**src/rtl/vga_timing_pkg.sv**
```systemverilog
// Shared types, 640x480@60 default timing and helpers for the VGA raster timing generator.

package vga_timing_pkg;

  typedef enum logic [1:0] {
    PhaseActive,
    PhaseFp,
    PhaseSync,
    PhaseBp
  } phase_e;

  localparam int unsigned DefHActive = 640;
  localparam int unsigned DefHFp     = 16;
  localparam int unsigned DefHSync   = 96;
  localparam int unsigned DefHBp     = 48;
  localparam int unsigned DefVActive = 480;
  localparam int unsigned DefVFp     = 10;
  localparam int unsigned DefVSync   = 2;
  localparam int unsigned DefVBp     = 33;

  function automatic int unsigned total(input int unsigned active, input int unsigned fp,
                                        input int unsigned sync, input int unsigned bp);
    return active + fp + sync + bp;
  endfunction

endpackage

```
**src/rtl/vga_axis_counter.sv**
```systemverilog
// One raster axis: position counter plus ACTIVE/FP/SYNC/BP phase FSM, stepping on i_adv.

module vga_axis_counter
  import vga_timing_pkg::*;
#(
  parameter int unsigned ACTIVE   = DefHActive,
  parameter int unsigned FP       = DefHFp,
  parameter int unsigned SYNC     = DefHSync,
  parameter int unsigned BP       = DefHBp,
  parameter bit          SYNC_POL = 1'b0,
  parameter int unsigned CNT_W    = 12
) (
  input  logic             i_clk,
  input  logic             i_rst,
  input  logic             i_adv,
  output logic [CNT_W-1:0] o_cnt,
  output phase_e           o_phase,
  output logic             o_sync,
  output logic             o_active,
  output logic             o_wrap
);

  localparam logic [CNT_W-1:0] EndActive = CNT_W'(ACTIVE - 1);
  localparam logic [CNT_W-1:0] EndFp     = CNT_W'(ACTIVE + FP - 1);
  localparam logic [CNT_W-1:0] EndSync   = CNT_W'(ACTIVE + FP + SYNC - 1);
  localparam logic [CNT_W-1:0] LastCnt   = CNT_W'(total(ACTIVE, FP, SYNC, BP) - 1);

  logic [CNT_W-1:0] r_cnt;
  logic [CNT_W-1:0] w_cnt_d;
  phase_e           r_phase;
  phase_e           w_phase_d;

  always_ff @(posedge i_clk) begin
    if (i_rst) begin
      r_cnt   <= '0;
      r_phase <= PhaseActive;
    end else begin
      r_cnt   <= w_cnt_d;
      r_phase <= w_phase_d;
    end
  end

  // Phase changes on the step that leaves the last position of the current phase.
  always_comb begin
    w_cnt_d   = r_cnt;
    w_phase_d = r_phase;
    if (i_adv) begin
      w_cnt_d = (r_cnt == LastCnt) ? '0 : r_cnt + CNT_W'(1);
      unique case (r_phase)
        PhaseActive: if (r_cnt == EndActive) w_phase_d = PhaseFp;
        PhaseFp:     if (r_cnt == EndFp)     w_phase_d = PhaseSync;
        PhaseSync:   if (r_cnt == EndSync)   w_phase_d = PhaseBp;
        PhaseBp:     if (r_cnt == LastCnt)   w_phase_d = PhaseActive;
        default:     w_phase_d = PhaseActive;
      endcase
    end
  end

  always_comb begin
    o_cnt    = r_cnt;
    o_phase  = r_phase;
    o_active = (r_phase == PhaseActive);
    o_sync   = (r_phase == PhaseSync) ? SYNC_POL : ~SYNC_POL;
    o_wrap   = (r_cnt == LastCnt);
  end

endmodule

```
**src/rtl/vga_timing_gen.sv**
```systemverilog
// Parametrised VGA raster timing generator with pixel clock-enable.
// Define VGA_TIMING_FRAME_CNT_EN to add the o_frame_cnt completed-frame counter.

module vga_timing_gen
  import vga_timing_pkg::*;
#(
  parameter int unsigned H_ACTIVE   = DefHActive,
  parameter int unsigned H_FP       = DefHFp,
  parameter int unsigned H_SYNC     = DefHSync,
  parameter int unsigned H_BP       = DefHBp,
  parameter int unsigned V_ACTIVE   = DefVActive,
  parameter int unsigned V_FP       = DefVFp,
  parameter int unsigned V_SYNC     = DefVSync,
  parameter int unsigned V_BP       = DefVBp,
  parameter bit          H_SYNC_POL = 1'b0,
  parameter bit          V_SYNC_POL = 1'b0,
  parameter int unsigned CNT_W      = 12,
  parameter int unsigned FRAME_W    = 16
) (
  input  logic               i_clk,
  input  logic               i_rst,
  input  logic               i_ce,
  output logic               o_h_sync,
  output logic               o_v_sync,
  output logic               o_de,
  output logic [CNT_W-1:0]   o_x,
  output logic [CNT_W-1:0]   o_y,
  output logic               o_line_start,
  output logic               o_frame_start
`ifdef VGA_TIMING_FRAME_CNT_EN
  ,
  output logic [FRAME_W-1:0] o_frame_cnt
`endif
);

  localparam int unsigned HTotal = total(H_ACTIVE, H_FP, H_SYNC, H_BP);
  localparam int unsigned VTotal = total(V_ACTIVE, V_FP, V_SYNC, V_BP);

  if (H_ACTIVE == 0 || H_FP == 0 || H_SYNC == 0 || H_BP == 0 ||
      V_ACTIVE == 0 || V_FP == 0 || V_SYNC == 0 || V_BP == 0) begin : g_zero_width
    $error("vga_timing_gen: zero-width timing parameter");
  end

  if (((HTotal - 1) >> CNT_W) != 0 || ((VTotal - 1) >> CNT_W) != 0 ||
      FRAME_W == 0) begin : g_bad_width
    $error("vga_timing_gen: CNT_W too narrow for the raster or FRAME_W is zero");
  end

  phase_e w_h_phase;
  phase_e w_v_phase;
  logic   w_h_active;
  logic   w_v_active;
  logic   w_h_wrap;
  logic   w_v_wrap;
  logic   w_line_wrap;
  logic   w_frame_wrap;
  logic   w_unused_phase;
  logic   r_line_start;
  logic   r_frame_start;

  assign w_line_wrap    = i_ce & w_h_wrap;
  assign w_frame_wrap   = w_line_wrap & w_v_wrap;
  assign w_unused_phase = ^{w_h_phase, w_v_phase};

  vga_axis_counter #(
    .ACTIVE   (H_ACTIVE),
    .FP       (H_FP),
    .SYNC     (H_SYNC),
    .BP       (H_BP),
    .SYNC_POL (H_SYNC_POL),
    .CNT_W    (CNT_W)
  ) u_h_axis (
    .i_clk    (i_clk),
    .i_rst    (i_rst),
    .i_adv    (i_ce),
    .o_cnt    (o_x),
    .o_phase  (w_h_phase),
    .o_sync   (o_h_sync),
    .o_active (w_h_active),
    .o_wrap   (w_h_wrap)
  );

  vga_axis_counter #(
    .ACTIVE   (V_ACTIVE),
    .FP       (V_FP),
    .SYNC     (V_SYNC),
    .BP       (V_BP),
    .SYNC_POL (V_SYNC_POL),
    .CNT_W    (CNT_W)
  ) u_v_axis (
    .i_clk    (i_clk),
    .i_rst    (i_rst),
    .i_adv    (w_line_wrap),
    .o_cnt    (o_y),
    .o_phase  (w_v_phase),
    .o_sync   (o_v_sync),
    .o_active (w_v_active),
    .o_wrap   (w_v_wrap)
  );

  // Strobes are registered on the same edge the counters wrap, so they align with (0, y).
  always_ff @(posedge i_clk) begin
    if (i_rst) begin
      r_line_start  <= 1'b0;
      r_frame_start <= 1'b0;
    end else begin
      r_line_start  <= w_line_wrap;
      r_frame_start <= w_frame_wrap;
    end
  end

  assign o_line_start  = r_line_start;
  assign o_frame_start = r_frame_start;
  assign o_de          = w_h_active & w_v_active;

`ifdef VGA_TIMING_FRAME_CNT_EN
  logic [FRAME_W-1:0] r_frame_cnt;

  always_ff @(posedge i_clk) begin
    if (i_rst) begin
      r_frame_cnt <= '0;
    end else if (w_frame_wrap) begin
      r_frame_cnt <= r_frame_cnt + FRAME_W'(1);
    end
  end

  assign o_frame_cnt = r_frame_cnt;
`endif

endmodule

```
**config.mk**
```make
export PLATFORM = ihp-sg13g2
export DESIGN_NAME = vga_timing_gen
export DESIGN_NICKNAME = d
export VERILOG_FILES = /design/src/rtl/vga_timing_pkg.sv /design/src/rtl/vga_axis_counter.sv /design/src/rtl/vga_timing_gen.sv
export SDC_FILE = /design/constraint.sdc
export NUM_CORES = 1
export LEC_CHECK = 0
export BUFFER_PORTS_ARGS = -buffer_cell sg13g2_buf_4
export CAP_MARGIN = 20
export CORE_MARGIN = 20
export CORE_UTILIZATION = 50
export DETAILED_ROUTE_END_ITERATION = 10
export PLACE_DENSITY = 0.86
export SYNTH_ARGS = -nofsm -noshare
export SYNTH_HDL_FRONTEND = slang
export SYNTH_SLANG_ARGS = --single-unit
```
**constraint.sdc**
```tcl
create_clock -name i_clk -period 2.7 [get_ports i_clk]
set_clock_uncertainty 0.15 [all_clocks]
set_input_delay 0.27 -clock i_clk [delete_from_list [all_inputs] [get_ports i_clk]]
set_output_delay 0.27 -clock i_clk [all_outputs]
set_load 0.02 [all_outputs]
```
**ihp-sg13g2_excerpts/config.mk**
```make
# Excerpt of ihp-sg13g2/config.mk
# A value set with ?= is a default, which the design's own settings replace.
export DONT_USE_CELLS += \
sg13g2_lgcp_1 \
sg13g2_sighold \
sg13g2_slgcp_1 \
sg13g2_dfrbp_2
export IO_PLACER_V ?= Metal2
export IO_PLACER_H ?= Metal3
export CORE_MARGIN ?= 17.5
export PLACE_DENSITY ?= 0.65
export MIN_ROUTING_LAYER    ?= Metal2
export MAX_ROUTING_LAYER    ?= Metal5
```
**ihp-sg13g2_excerpts/tech.lef**
```lef
# Excerpt of ihp-sg13g2/lef/sg13g2_tech.lef
LAYER Metal2
  TYPE ROUTING ;
  DIRECTION VERTICAL ;
  PITCH 0.48 ;
  WIDTH 0.20 ;
END Metal2
LAYER Metal3
  TYPE ROUTING ;
  DIRECTION HORIZONTAL ;
  PITCH 0.42 ;
  WIDTH 0.20 ;
END Metal3
LAYER Metal4
  TYPE ROUTING ;
  DIRECTION VERTICAL ;
  PITCH 0.48 ;
  WIDTH 0.20 ;
END Metal4
LAYER Metal5
  TYPE ROUTING ;
  DIRECTION HORIZONTAL ;
  PITCH 0.42 ;
  WIDTH 0.20 ;
END Metal5
# Excerpt of ihp-sg13g2/lef/sg13g2_stdcell.lef
SITE CoreSite
  CLASS CORE ;
  SIZE 0.48 BY 3.78 ;
END CoreSite
```
**ihp-sg13g2_excerpts/setRC.tcl**
```tcl
# Excerpt of ihp-sg13g2/setRC.tcl
# kohm/um and pF/um, for estimates until the routed wires are extracted.
set_layer_rc -layer Metal2 -resistance 2.53519E-03 -capacitance 1.69121E-04
set_layer_rc -layer Metal3 -resistance 1.54329E-03 -capacitance 1.82832E-04
set_layer_rc -layer Metal4 -resistance 6.31424E-04 -capacitance 1.66454E-04
set_layer_rc -layer Metal5 -resistance 6.84051E-04 -capacitance 8.57431E-05
set_wire_rc -signal -resistance 2.07259E-03 -capacitance 1.73072E-04
set_wire_rc -clock -resistance 2.48603E-03 -capacitance 1.44812E-04
```
**ihp-sg13g2_excerpts/cells.lib**
```liberty
/* Parts of the Liberty data used for synthesis and timing (excerpt, values as in the source).
   Cells: for some kinds of gate, the type with the most instances after synthesis of the first run.
   It also covers part of the worst setup path after layout of the first run. Delay tables are given
   for some arcs of that path, cut to the rows and columns near its slews and loads. The other
   tables are samples, cut to their first index points. Everything else is left out. */
/* ihp-sg13g2/lib/sg13g2_stdcell_typ_1p20V_25C.lib */
library (sg13g2_stdcell_typ_1p20V_25C) {
  delay_model : table_lookup;
  capacitive_load_unit (1,pf);
  leakage_power_unit : "1pW";
  time_unit : "1ns";
  voltage_unit : "1V";
  nom_temperature : 25;
  nom_voltage : 1.2;
  operating_conditions (sg13g2_stdcell_typ_1p20V_25C) {
    process : 1;
    temperature : 25;
    voltage : 1.2;
  }
  lu_table_template (TIMING_DELAY_7x7ds1) {
    variable_1 : input_net_transition;
    variable_2 : total_output_net_capacitance;
  }
  power_lut_template (passive_POWER_7x1ds1) {
    variable_1 : input_transition_time;
  }
  cell (sg13g2_and3_1) {
    area : 12.7008;
    pin (X) {
      direction : "output";
      function : "(A*B*C)";
      timing () {
        related_pin : "A";
        timing_sense : positive_unate;
        timing_type : combinational;
        cell_rise (TIMING_DELAY_7x7ds1) {
          index_1 ("0.0966, 0.174");
          index_2 ("0.001, 0.0234");
          values ( \
            "0.1217, 0.197818", \
            "0.144849, 0.222502" \
          );
        }
      }
    }
    pin (A) {
      direction : "input";
      capacitance : 0.00253572;
    }
    pin (B) {
      direction : "input";
      capacitance : 0.00251441;
    }
    pin (C) {
      direction : "input";
      capacitance : 0.00252248;
    }
  }
  cell (sg13g2_buf_1) {
    area : 7.2576;
    pin (X) {
      direction : "output";
      function : "A";
      timing () {
        related_pin : "A";
        timing_sense : positive_unate;
        timing_type : combinational;
        cell_rise (TIMING_DELAY_7x7ds1) {
          index_1 ("0.0966, 0.174, 0.3294");
          index_2 ("0.0234, 0.039, 0.0648");
          values ( \
            "0.149228, 0.192875, 0.26469", \
            "0.170779, 0.214343, 0.286279", \
            "0.202704, 0.246186, 0.317797" \
          );
        }
      }
    }
    pin (A) {
      direction : "input";
      capacitance : 0.00226339;
    }
  }
  cell (sg13g2_dfrbpq_1) {
    area : 48.9888;
    cell_leakage_power : 510.516;
    pin (Q) {
      direction : "output";
      function : "IQ";
      timing () {
        related_pin : "CLK";
        timing_sense : non_unate;
        timing_type : rising_edge;
        cell_rise (TIMING_DELAY_7x7ds1) {
          index_1 ("0.0186, 0.0966, 0.174");
          index_2 ("0.0234, 0.039, 0.0648");
          values ( \
            "0.221556, 0.264872, 0.336742", \
            "0.259702, 0.303134, 0.374646", \
            "0.28525, 0.328671, 0.400172" \
          );
        }
      }
    }
    pin (CLK) {
      direction : "input";
      capacitance : 0.00276968;
      internal_power () {
        rise_power (passive_POWER_7x1ds1) {
          index_1 ("0.0186, 0.0966");
          values ( \
            "0.0110468, 0.0106605" \
          );
        }
      }
    }
    pin (D) {
      direction : "input";
      capacitance : 0.00141962;
    }
    pin (RESET_B) {
      direction : "input";
      capacitance : 0.00508666;
    }
    ff (IQ,IQN) {
      clear : "RESET_B'";
      clocked_on : "CLK";
      next_state : "D";
    }
  }
  cell (sg13g2_nand4_1) {
    area : 10.8864;
    pin (Y) {
      direction : "output";
      function : "!(A*B*C*D)";
      timing () {
        related_pin : "A";
        timing_sense : negative_unate;
        timing_type : combinational;
        cell_fall (TIMING_DELAY_7x7ds1) {
          index_1 ("0.0186, 0.0966, 0.174");
          index_2 ("0.0234, 0.039, 0.0648");
          values ( \
            "0.23621, 0.358715, 0.560983", \
            "0.269501, 0.392465, 0.595222", \
            "0.302745, 0.426483, 0.629321" \
          );
        }
      }
    }
    pin (A) {
      direction : "input";
      capacitance : 0.00287103;
    }
    pin (B) {
      direction : "input";
      capacitance : 0.00301034;
    }
    pin (C) {
      direction : "input";
      capacitance : 0.00302907;
    }
    pin (D) {
      direction : "input";
      capacitance : 0.00299934;
    }
  }
  cell (sg13g2_nor2_1) {
    area : 7.2576;
    cell_leakage_power : 82.9235;
    pin (Y) {
      direction : "output";
      function : "!(A+B)";
    }
    pin (A) {
      direction : "input";
      capacitance : 0.00304068;
    }
    pin (B) {
      direction : "input";
      capacitance : 0.00291906;
    }
  }
  cell (sg13g2_nor4_2) {
    area : 21.7728;
    pin (Y) {
      direction : "output";
      function : "!(A+B+C+D)";
      timing () {
        related_pin : "A";
        timing_sense : negative_unate;
        timing_type : combinational;
        cell_rise (TIMING_DELAY_7x7ds1) {
          index_1 ("0.3294, 0.6408");
          index_2 ("0.001, 0.0468, 0.078");
          values ( \
            "0.175937, 0.465974, 0.651832", \
            "0.202236, 0.523651, 0.715443" \
          );
        }
      }
    }
    pin (A) {
      direction : "input";
      capacitance : 0.00575888;
    }
    pin (B) {
      direction : "input";
      capacitance : 0.00571716;
    }
    pin (C) {
      direction : "input";
      capacitance : 0.00567206;
    }
    pin (D) {
      direction : "input";
      capacitance : 0.00553397;
    }
  }
  cell (sg13g2_xor2_1) {
    area : 14.5152;
    cell_leakage_power : 184.817;
    pin (X) {
      direction : "output";
      function : "(A^B)";
    }
    pin (A) {
      direction : "input";
      capacitance : 0.00574527;
    }
    pin (B) {
      direction : "input";
      capacitance : 0.00513561;
    }
  }
}
```
## Word-level counts from Yosys, hierarchy flattened

Index checks and enable logic that the tools add are counted.

| storage, ports and cells | value |
|---|---|
| word-level logic and storage cells | 51 |
| output and inout bits | 29 |
| flip-flop bits (word level) | 30 |
| input bits | 3 |

| cells by class | value |
|---|---|
| equal/unequal tests | 22 |
| reductions and logical operators | 4 |
| add/sub/neg operators | 2 |
| mux-type cells | 14 |
| bitwise operators | 3 |

Operators by type and width:

| kind | number |
|---|---|
| == test 12 x 10 -> 1 bit (second input constant) | 5 |
| == test 12 x 9 -> 1 bit (second input constant) | 3 |
| adder 12 x 1 -> 12 bit (second input constant) | 2 |
| two-way mux 12 bit | 2 |
| two-way mux 2 bit | 8 |
| case mux 2 bit (4 select lines) | 2 |
| inequality test 2 x 1 -> 1 bit (second input constant) | 6 |
| AND reduction 5 bit | 2 |
| == test 2 bit (second input constant) | 4 |
| == test 2 x 1 -> 1 bit (second input constant) | 2 |
| zero test 2 bit | 2 |
| inequality test 2 bit (second input constant) | 2 |
| bitwise AND 1 bit | 3 |
| two-way mux 1 bit | 2 |

## Logic depth before layout (Yosys ltp)

Gate-level depths: netlist of the first run.

| depth | value |
|---|---|
| word-level depth | 3 |
| mapped depth | 7 |
| mapped depth without buffers | 5 |

## Modules after synthesis

Synthesis of the first run repeated with hierarchy kept, for this count alone.

| unflattened totals | value |
|---|---|
| cell total of the unflattened synthesis | 198 |
| area, all modules | 3147.9 um^2 |

By module, submodules not included:

| module | instances | cells an instance | area each (um^2) | seq. area each (um^2) |
|---|---|---|---|---|
| vga_axis_counter at u_v_axis | 1 | 98 | 1502.3 | 685.8 |
| vga_axis_counter at u_h_axis | 1 | 91 | 1486.0 | 685.8 |
| vga_timing_gen | 1 | 9 | 159.7 | 98.0 |

## Worst setup path after synthesis of the first run

OpenSTA, ideal clock, no wires.

| timing path | value |
|---|---|
| path kind | register -> register |
| from | register u_h_axis.r_cnt[1], in the netlist u_h_axis.o_cnt[1] |
| to | register u_v_axis.r_cnt[10], in the netlist u_v_axis.o_cnt[10] |
| path buffers | 2 |
| stages on the path, launching flop included | 8 |
| setup time | 122 ps |
| data arrival time | 1214 ps |
| setup slack | 1214 ps |
| data required time | 2428 ps |
| period minus slack after synthesis | 1486 ps |
| cell sequence | dfrbpq_1 nand4_1 buf_4 nor4_2 buf_8 nand3_1 xor2_1 nor2_1 |

| between the ends | value |
|---|---|
| word-level cells in the longest chain between the ends | 2 |

Ends and longest elaborated chain:

| element | RTL line | RTL |
|---|---|---|
| start, declared | vga_axis_counter.sv:28 | `logic [CNT_W-1:0] r_cnt;` |
| start signal, assigned | vga_axis_counter.sv:38 | `r_cnt <= w_cnt_d;` |
| == test 12 x 10 -> 1 bit | vga_axis_counter.sv:64 | `o_wrap = (r_cnt == LastCnt);` |
| bitwise AND 1 bit | vga_timing_gen.sv:61 | `assign w_line_wrap = i_ce & w_h_wrap;` |
| end signal, assigned | vga_axis_counter.sv:38 |  |
| end, declared | vga_axis_counter.sv:28 |  |

Every way passes these cells.
A chain may end at the register's enable or synchronous reset.

## Worst setup path in the final report of the first run

| timing path | value |
|---|---|
| from | register u_h_axis.r_cnt[0], in the netlist u_h_axis.o_cnt[0] |
| to | register u_v_axis.r_phase[0], in the netlist u_v_axis.o_phase[0] |

| between the ends | value |
|---|---|
| word-level cells in the longest chain between the ends | 3 |

Ends and longest elaborated chain:

| element | RTL line | RTL |
|---|---|---|
| == test 12 x 10 -> 1 bit | vga_axis_counter.sv:64 |  |
| bitwise AND 1 bit | vga_timing_gen.sv:61 |  |
| AND reduction 5 bit (no source line) | n/a |  |
| end signal, assigned | vga_axis_counter.sv:36 | `r_phase <= PhaseActive;` |
| end signal, assigned | vga_axis_counter.sv:39 | `r_phase <= w_phase_d;` |
| end, declared | vga_axis_counter.sv:30 | `phase_e r_phase;` |

Every way passes these cells.

## The excerpt's cells in the synthesized netlist of the first run

Cells by type:

| library cell | number | area (um^2) |
|---|---|---|
| dfrbpq_1 | 30 | 1469.7 |
| nor2_1 | 27 | 196.0 |
| xor2_1 | 14 | 203.2 |
| nand4_1 | 7 | 76.2 |
| buf_1 | 3 | 21.8 |
| and3_1 | 2 | 25.4 |
| nor4_2 | 1 | 21.8 |
| types not in the excerpt (25) | 98 | 985.2 |
| all cells | 182 | 2999.2 |

## Cell delays on the worst setup path of the routed design of the first run

With extracted wires. A load is pins plus wire; the timer also models wire resistance, so a delay can differ from the table's value at that load.

| launch | value |
|---|---|
| path kind | register -> register |
| launch clock arrival | 0.2087 ns |

Arc by arc:

| library cell | pins | edges | input wire delay (ns) | slew at the input (ns) | output load (pF) | arc delay (ns) |
|---|---|---|---|---|---|---|
| dfrbpq_1 | CLK -> Q | rise -> rise | 0.0000 | 0.0340 | 0.0297 | 0.2463 |
| nand4_1 | A -> Y | rise -> fall | 0.0005 | 0.1261 | 0.0356 | 0.3780 |
| nor4_2 | A -> Y | fall -> rise | 0.0011 | 0.4093 | 0.0220 | 0.3189 |
| buf_1 | A -> X | rise -> rise | 0.0002 | 0.2519 | 0.0402 | 0.2332 |
| and3_1 | A -> X | rise -> rise | 0.0006 | 0.1695 | 0.0039 | 0.1536 |
| nor3_1 | B -> Y | rise -> fall | 0.0000 | 0.0389 | 0.0036 | 0.0408 |
| nor4_1 | B -> Y | fall -> rise | 0.0000 | 0.0462 | 0.0026 | 0.1394 |

| at the end point | value |
|---|---|
| data arrival time | 1.7215 ns |
| data required time | 2.6190 ns |
| setup slack | 0.8976 ns |

==> impl_metrics.ini, run 1 <==
[outcome]
status = finished, final reports clean

[clock_network]
cts_resized = 0
cts_sinks = 30
cts.reportedPaths.clkPinSlew_ns = 0.03
root_buffer = buf_4
cts_tree = built
h-tree-depth = 3
cts-buffers-inserted = 9
cts_hold_buf = 0
clock_latency_ns = 0.21
clk_path_buf_depth = 2
cts_setup_buffers = 0

[detailed_routing]
num_vias = 1401
drtIter0Drc = 55
drt-vias-per-instance = 5.54
dr_wl_metal4_um = 94
drt_drc_violations_left = 0
ant_nets = 0
detail_route.wl_per_cell_um = 21.5
metal3WireLength_um = 2200
firstDrtPassIters = 4
wl_um = 5440
drt-metal2-wl_um = 3150

[floorplanning]
start_util_pct = 54.0
die-area_um2 = 13800
core-area_um2 = 5550
tapCellCount = 0
rows = 19
die_w_um = 117
die_h_um = 117
top_level_ports = 32

[placed_design]
dp_hpwl_um = 4330
dp_cells = 242
placed_area_um2 = 3630
numPortBuffers = 31
place_congestion = 0.492

[critical_path]
ff2ff_setup_slack_ns = 0.90
worstPathRequired_ns = 2.62
cp-start-kind = flip-flop
cp_num_buf_inv = 1
end_kind = flip-flop
arrival_ns = 1.72
worstSetupPathType = reg -> reg
reg2reg_depth = 6
crit_path_max_incr_delay_ns = 0.38
cp_slowest_cell = nand4_1
reg2reg_to = u_v_axis.o_phase[0]
rr_startpoint = u_h_axis.o_cnt[0]
crit_chain = nand4_1, nor4_2, buf_1, and3_1, nor3_1, nor4_1
cpLargestDelayFamily = simple AND/OR/NAND/NOR gates
crit_fanout = 8

[sta]
drv_fanout = 0
holdWs_ns = 0.0577
hold_violations = 0
tightest_slew_ns = 0.435
slew_headroom_pct = 82.7
setup_violations = 0
post-route-min-period_ns = 1.80
fmax_mhz = 555
period_share_pct = 66.8
drv_slew = 0
rsz0062_at_grt = false
setup_tns_ns = 0

[grt]
grt_use_total_pct = 5.86
antenna_found_initial = 0
grt_pass1_vias = 1436
grt_max_degree = 9
grt_pass1_wl_um = 8960
grt_overflow_total = 0

[synthesis]
ys_seq_area_share_pct = 49.0
synth_most_common_cell = dfrbpq_1
ys_ff_latch = 30
synthCells = 182
netlist_top_cells_area = dfrbpq_1, xor2_1, nor2_1
avgSynthCellArea_um2 = 16.5
synth.cell_area_um2 = 3000
yosys_most_used_dff = dfrbpq_1
ys_types = 32
yosys_warnings = 1
synth_top_area_share_pct = 49.0
synth_common_cells = dfrbpq_1, nor2_1, xor2_1, a21oi_1, nand2_1
synth_area_leader_cell = dfrbpq_1

[power]
ir_drop_uv = 2700
p_leak_nw = 127
power_density_nw_per_um2 = 225

[cells_and_area]
diodes = 0
final_net_count = 256
fin_cells = 253
final_layout_size_suffix_gt1_share_pct = 17.4
multi_input_area_um2 = 1420
final_area_um2 = 3780
ff_latch_area_um2 = 1470
area_growth_pct = 25.9
n_fill_cell = 287

[min_path]
min_to = u_h_axis.o_cnt[2]
hold_class = in -> reg
holdCritStartpoint = i_rst
hold_depth = 2

[job]
cap_violations = 0
-- state kept, by name, indices dropped and copies added, names as in the netlist --
name,flops
u_h_axis.o_cnt,12
u_v_axis.o_cnt,12
o_frame_start,1
o_line_start,1
u_h_axis.o_phase,2
u_v_axis.o_phase,2
-- layer usage --
| layer | track usage [%] | vias to the layer above | part of all wire [%] |
|---|---|---|---|
| Metal5 | 0 | - | 0 |
| Metal4 | 0 | 0 | 1.7 |
| Metal3 | 8.35 | 17 | 40 |
| Metal2 | 16.1 | 618 | 58 |
| Metal1 | - | 766 | - |
-- metrics by stage --
| stage | total power, mW | worst slack (ns) | util (%) |
|---|---|---|---|
| after floorplan | 0.626 | 1.21 | - |
| after global placement | 0.634 | 0.998 | 65.5 |
| after detailed placement | 0.635 | 0.926 | 65.5 |
| after CTS | 0.859 | 0.898 | 68.0 |
| after global routing | 0.882 | 0.728 | 68.0 |
| final | 0.851 | 0.898 | 68.0 |
-- power breakdown --
| part | switching [mW] | internal, mW | total, mW |
|---|---|---|---|
| logic | 0.0145 | 0.00739 | 0.0219 |
| registers | 0.00282 | 0.604 | 0.607 |
| clock network | 0.0981 | 0.124 | 0.222 |
| total | 0.115 | 0.735 | 0.851 |
-- kinds of logic after synthesis --
group                     synth area share [%]
AOI/OAI and AO/OA                         5.75
DFF                                       49.0
and+or+nand+nor                           31.8
buffers and inverters                     3.57
xor gates and xnor gates                  9.68
other                                    0.242
-- worst register-to-register path: stages (launching register included) --
cell and delay (ns):
dfrbpq_1 0.25, nand4_1 0.38, nor4_2 0.32, buf_1 0.23, and3_1 0.15, nor3_1 0.04, nor4_1 0.14
-- cell usage in the layout, fill, tap and decap left out, drive strengths merged --
cell     n
buf     46
dfrbpq  30
tiehi   30
nor2    27
xor2    14
nand2   10
inv      9
a21oi    9
nand3    8
nor3     8
nor4     8
nand4    7
xnor2    6
nor2b    6
o21ai    6
nand2b   5
nand3b   4
and2     4
or4      4
and4     3
or2      2
and3     2
or3      2
a21o     2
a22oi    1
-- worst max path at each step --
stage                       from  depth (start not counted)  slack, ns             endpoint
3_3_place_gp   u_h_axis.o_cnt[0]                          6        1.0  u_v_axis.o_phase[0]
5_1_grt        u_h_axis.o_cnt[0]                          6       0.73    u_v_axis.o_cnt[8]
6_report       u_h_axis.o_cnt[0]                          6       0.90  u_v_axis.o_phase[0]
2_1_floorplan  u_h_axis.o_cnt[1]                          7       1.21   u_v_axis.o_cnt[10]
3_5_place_dp   u_h_axis.o_cnt[0]                          6       0.93  u_v_axis.o_phase[0]
4_1_cts        u_h_axis.o_cnt[0]                          6       0.90  u_v_axis.o_phase[0]
-- layout make-up --
class	instances	share of cell area (%)
Multi-Input combinational cell	138	37.5
Clock inverter	2	0.288
Timing Repair Buffer	37	13.1
Inverter	7	1.01
Tie cell	30	5.77
Sequential cell	30	38.9
Clock buffer	9	3.46
No activity file was read; power rests on OpenSTA's default activity.
==> inputs of run 2 (changes only) <==
Clock period 2.7 ns to 1.88 ns, I/O delays scaled along.
==> impl_metrics.ini, run 2 (synthesis gave the netlist of run 1 again) <==
[grt]
grt_overflow_total = 0
grt_use_total_pct = 5.59
grt_util_metal4_pct = 0
grt_pass1_wl_um = 8710
grtUsagemetal2_pct = 15.1
antenna_found_initial = 0
grt_pass1_vias = 1454
grtUsagemetal3_pct = 8.14
grt_max_degree = 9
grt.busiest_layer = Metal2

[clock_network]
cts_tree = built
clock_latency_ns = 0.21
cts-buffers-inserted = 9
h-tree-depth = 3
root_buffer = buf_4
clk_path_buf_depth = 2
cts.reportedPaths.clkPinSlew_ns = 0.04
cts_sinks = 30
cts_setup_buffers = 0

[critical_path]
cpMostUsedCell = nand4_1
crit_fanout = 5
cp-start-kind = flip-flop
cp_slowest_cell = nor4_2
crit_chain = nand4_1, buf_1, nor4_2, nand4_1, xor2_1, nor2_1
cpLargestDelayFamily = simple AND/OR/NAND/NOR gates
rr_startpoint = u_h_axis.o_cnt[1]
worstPathRequired_ns = 1.83
end_kind = flip-flop
reg2reg_to = u_h_axis.o_cnt[11]
ff2ff_setup_slack_ns = 0.33
crit_path_max_incr_delay_ns = 0.26
cp_num_buf_inv = 1
worstSetupPathType = reg -> reg
arrival_ns = 1.50
reg2reg_depth = 6

[min_path]
min_to = u_h_axis.o_phase[1]
holdCritStartpoint = i_ce
hold_class = in -> reg
hold_depth = 3

[sta]
period_share_pct = 82.5
hold_violations = 0
setup_tns_ns = 0
post-route-min-period_ns = 1.55
setup_violations = 0
rsz0062_at_grt = false
drv_fanout = 0
worst_slack_ns = 0.329
drv_slew = 0
tightest_slew_ns = 0.260
fmax_mhz = 645
slew_headroom_pct = 89.6

[cells_and_area]
final_common_cell = buf_4
area_growth_pct = 27.1
multi_input_area_um2 = 1430
diodes = 0
final_cell_mix = buf_4, dfrbpq_1, tiehi
n_fill_cell = 285
ff_latch_area_um2 = 1470
final_net_count = 258
final_layout_size_suffix_gt1_share_pct = 18.0

[floorplanning]
die_h_um = 117
top_level_ports = 32
tapCellCount = 0
die_w_um = 117
die-area_um2 = 13800
rows = 19
core-area_um2 = 5550
start_util_pct = 54.0

[detailed_routing]
detail_route.wl_per_cell_um = 20.5
firstDrtPassIters = 4
drtIter0Drc = 54
metal3WireLength_um = 2190
num_vias = 1425
drt-vias-per-instance = 5.59
ant_nets = 0
dr_wl_metal4_um = 121
drt_drc_violations_left = 0
drt-metal2-wl_um = 2920
wl_um = 5240

[placed_design]
dp_hpwl_um = 4150
place_congestion = 0.491
numPortBuffers = 31
pre_cts_ws_ns = 0.204

[outcome]
status = finished, final reports clean

[power]
p_leak_nw = 127
ir_drop_uv = 3550
power_density_nw_per_um2 = 322

[job]
cap_violations = 0
-- run 2: per-stage QoR --
stage	hold WS, ns	instances	power, mW	area, um2	util [%]
floorplan	0.101	211	0.898	3210	-
global placement	0.188	243	0.911	3640	65.6
detailed placement	0.186	243	0.911	3640	65.6
CTS	0.0267	255	1.23	3800	68.5
global route	0.0239	255	1.26	3810	68.7
finish	0.0324	255	1.23	3810	68.7
-- run 2: worst max path at each step --
stage / startpoint / endpoint / slack (ns) / cells after the start
floorplan: u_h_axis.o_cnt[1] / u_v_axis.o_cnt[10] / 0.39 / 7
global placement: u_h_axis.o_cnt[0] / u_h_axis.o_cnt[11] / 0.30 / 6
detailed placement: u_h_axis.o_cnt[1] / u_h_axis.o_cnt[11] / 0.20 / 6
CTS: u_h_axis.o_cnt[0] / u_h_axis.o_cnt[11] / 0.18 / 6
global route: u_h_axis.o_cnt[1] / u_h_axis.o_cnt[11] / 0.19 / 6
finish: u_h_axis.o_cnt[1] / u_h_axis.o_cnt[11] / 0.33 / 6
-- run 2: power breakdown --
group	switching (mW)	internal (mW)	total, mW
clock network	0.144	0.178	0.322
logic	0.0206	0.0117	0.0324
registers	0.00369	0.868	0.872
total	0.168	1.06	1.23
-- run 2: layout make-up --
type,count,share of cell area (%)
Clock buffer,9,3.43
Clock inverter,2,0.286
Inverter,7,1.00
Multi-Input combinational cell,138,37.4
Sequential cell,30,38.6
Tie cell,30,5.71
Timing Repair Buffer,39,13.6
-- run 2: timing repair --
item                                    4_1_cts  5_1_grt
hold buffers                                  1        0
endpoints found under the setup margin        0        1
resized for setup                             0        1
endpoints found under the hold margin         4        0
-- run 2: tightest hold or removal path: cells and delay by family --
kind | cells | cell delay (ns)
AO/OA/AOI/OAI | 1 | 0.05
buffers and inverters | 1 | 0.08
AND/OR/NAND/NOR | 1 | 0.05
-- run 2: routing by layer --
| layer | part of all wire [%] | up-vias |
|---|---|---|
| Metal2 | 56 | 622 |
| Metal3 | 42 | 29 |
| Metal1 | - | 774 |
| Metal5 | 0 | - |
| Metal4 | 2.3 | 0 |
==> inputs of run 3 (changes only) <==
Clock period 1.88 ns to 1.56 ns, I/O delays scaled along.
==> impl_metrics.ini, run 3 (synthesis gave the netlist of run 1 again) <==
[cells_and_area]
diodes = 0
final_net_count = 264
final_layout_size_suffix_gt1_share_pct = 18.8
final_cell_mix = buf_4, dfrbpq_1, tiehi
area_growth_pct = 29.0
final_common_cell = buf_4
n_fill_cell = 287

[sta]
period_share_pct = 96.7
setup_tns_ns = 0
fmax_mhz = 663
post-route-min-period_ns = 1.51
drv_slew = 0
holdWs_ns = 0.200
tightest_slew_ns = 0.280
hold_violations = 0
slew_headroom_pct = 88.8
drv_fanout = 0
setup_violations = 0

[min_path]
hold_class = reg -> reg
holdCritStartpoint = u_h_axis.o_cnt[3]
hold_depth = 2
min_to = u_h_axis.o_cnt[3]

[clock_network]
cts_tree = built
cts-buffers-inserted = 9
h-tree-depth = 3
clock_latency_ns = 0.22
clk_path_buf_depth = 2
cts_setup_buffers = 0
root_buffer = buf_4
cts.reportedPaths.clkPinSlew_ns = 0.04
cts_sinks = 30

[detailed_routing]
ant_nets = 0
metal3WireLength_um = 2220
drtIter0Drc = 88
detail_route.wl_per_cell_um = 19.9
num_vias = 1417
wl_um = 5180
drt_drc_violations_left = 0
firstDrtPassIters = 4
dr_wl_metal4_um = 58
drt-metal2-wl_um = 2910
drt-vias-per-instance = 5.43

[critical_path]
rr_startpoint = u_h_axis.o_cnt[2]
cpMostUsedCell = o21ai_1
worstPathRequired_ns = 1.51
cp-start-kind = primary input
ff2ff_setup_slack_ns = 0.12
arrival_ns = 1.46
crit_fanout = 7
crit_chain = dlygate4sd3_1, buf_4, nand2_1, or4_2, buf_1, o21ai_1, o21ai_1, nor2_1
cp_slowest_cell = dlygate4sd3_1
end_kind = flip-flop
reg2reg_to = u_v_axis.o_cnt[2]
worstSetupPathType = in -> reg
crit_path_max_incr_delay_ns = 0.35
reg2reg_depth = 7

[grt]
grt_pass1_vias = 1462
grt_use_total_pct = 5.74
grt_max_degree = 9
grt_util_metal4_pct = 0
grt_pass1_wl_um = 8780
grtUsagemetal3_pct = 8.53
grt.busiest_layer = Metal2
antenna_found_initial = 0
grt_overflow_total = 0
grtUsagemetal2_pct = 15.3

[power]
ir_drop_uv = 2710
power_density_nw_per_um2 = 383
p_leak_nw = 123
total_power_mw = 1.48

[floorplanning]
top_level_ports = 32
start_util_pct = 54.0
die_h_um = 117
rows = 19
core-area_um2 = 5550
die-area_um2 = 13800
die_w_um = 117
tapCellCount = 0

[outcome]
status = finished, final reports clean

[job]
cap_violations = 0

[placed_design]
place_congestion = 0.493
numPortBuffers = 31
dp_hpwl_um = 3940
==> run 3: worst max-delay path: cells and delay by family <==
kind / cells / cell delay (ns)
buffers and inverters: 3 / 0.61
AO/OA/AOI/OAI: 2 / 0.19
AND/OR/NAND/NOR: 3 / 0.49
==> run 3: metrics by stage <==
stage	std cells	area, um2	util (%)	setup WS (ns)
4_1_cts	261	3850	69.4	0.0382
3_3_place_gp	248	3680	66.3	0.0594
6_report	261	3870	69.7	0.0518
5_1_grt	261	3870	69.7	-0.00357
3_5_place_dp	248	3680	66.3	0.0638
2_1_floorplan	211	3210	-	0.0741
==> run 3: cell type report <==
type	count	area, um2	area share [%]
multi-input combinational	138	1430	36.8
timing repair buffer	45	577	14.9
clock inverter	2	10.9	0.281
inverter	7	38.1	0.985
clock buffer	9	131	3.38
sequential	30	1470	38.0
tie	30	218	5.63
==> run 3: per-layer routing <==
| layer | vias to the layer above | part of all wire, % |
|---|---|---|
| Metal2 | 616 | 56 |
| Metal5 | - | 0 |
| Metal3 | 17 | 43 |
| Metal1 | 784 | - |
| Metal4 | 0 | 1.1 |
==> run 3: worst max path at each step <==
stage | depth (start not counted) | startpoint | slack [ns] | end
finish | 8 | i_ce | 0.05 | u_v_axis.o_cnt[2]
global route | 8 | i_ce | -0.004 | u_h_axis.o_phase[0]
CTS | 8 | i_ce | 0.04 | u_v_axis.o_cnt[8]
detailed placement | 7 | u_h_axis.o_cnt[2] | 0.06 | u_v_axis.o_cnt[8]
global placement | 7 | u_h_axis.o_cnt[2] | 0.06 | u_v_axis.o_cnt[8]
floorplan | 7 | u_h_axis.o_cnt[1] | 0.07 | u_v_axis.o_cnt[10]
==> run 3: where the power goes <==
part / switching, mW / internal (mW)
clock network: 0.177 / 0.214
logic: 0.0281 / 0.0171
registers: 0.00170 / 1.05
==> run 3: timing repair <==
item,4_1_cts,5_1_grt
hold endpoints to repair,3,0
resized for setup,0,4
hold buffers,2,0
setup endpoints to repair,0,13
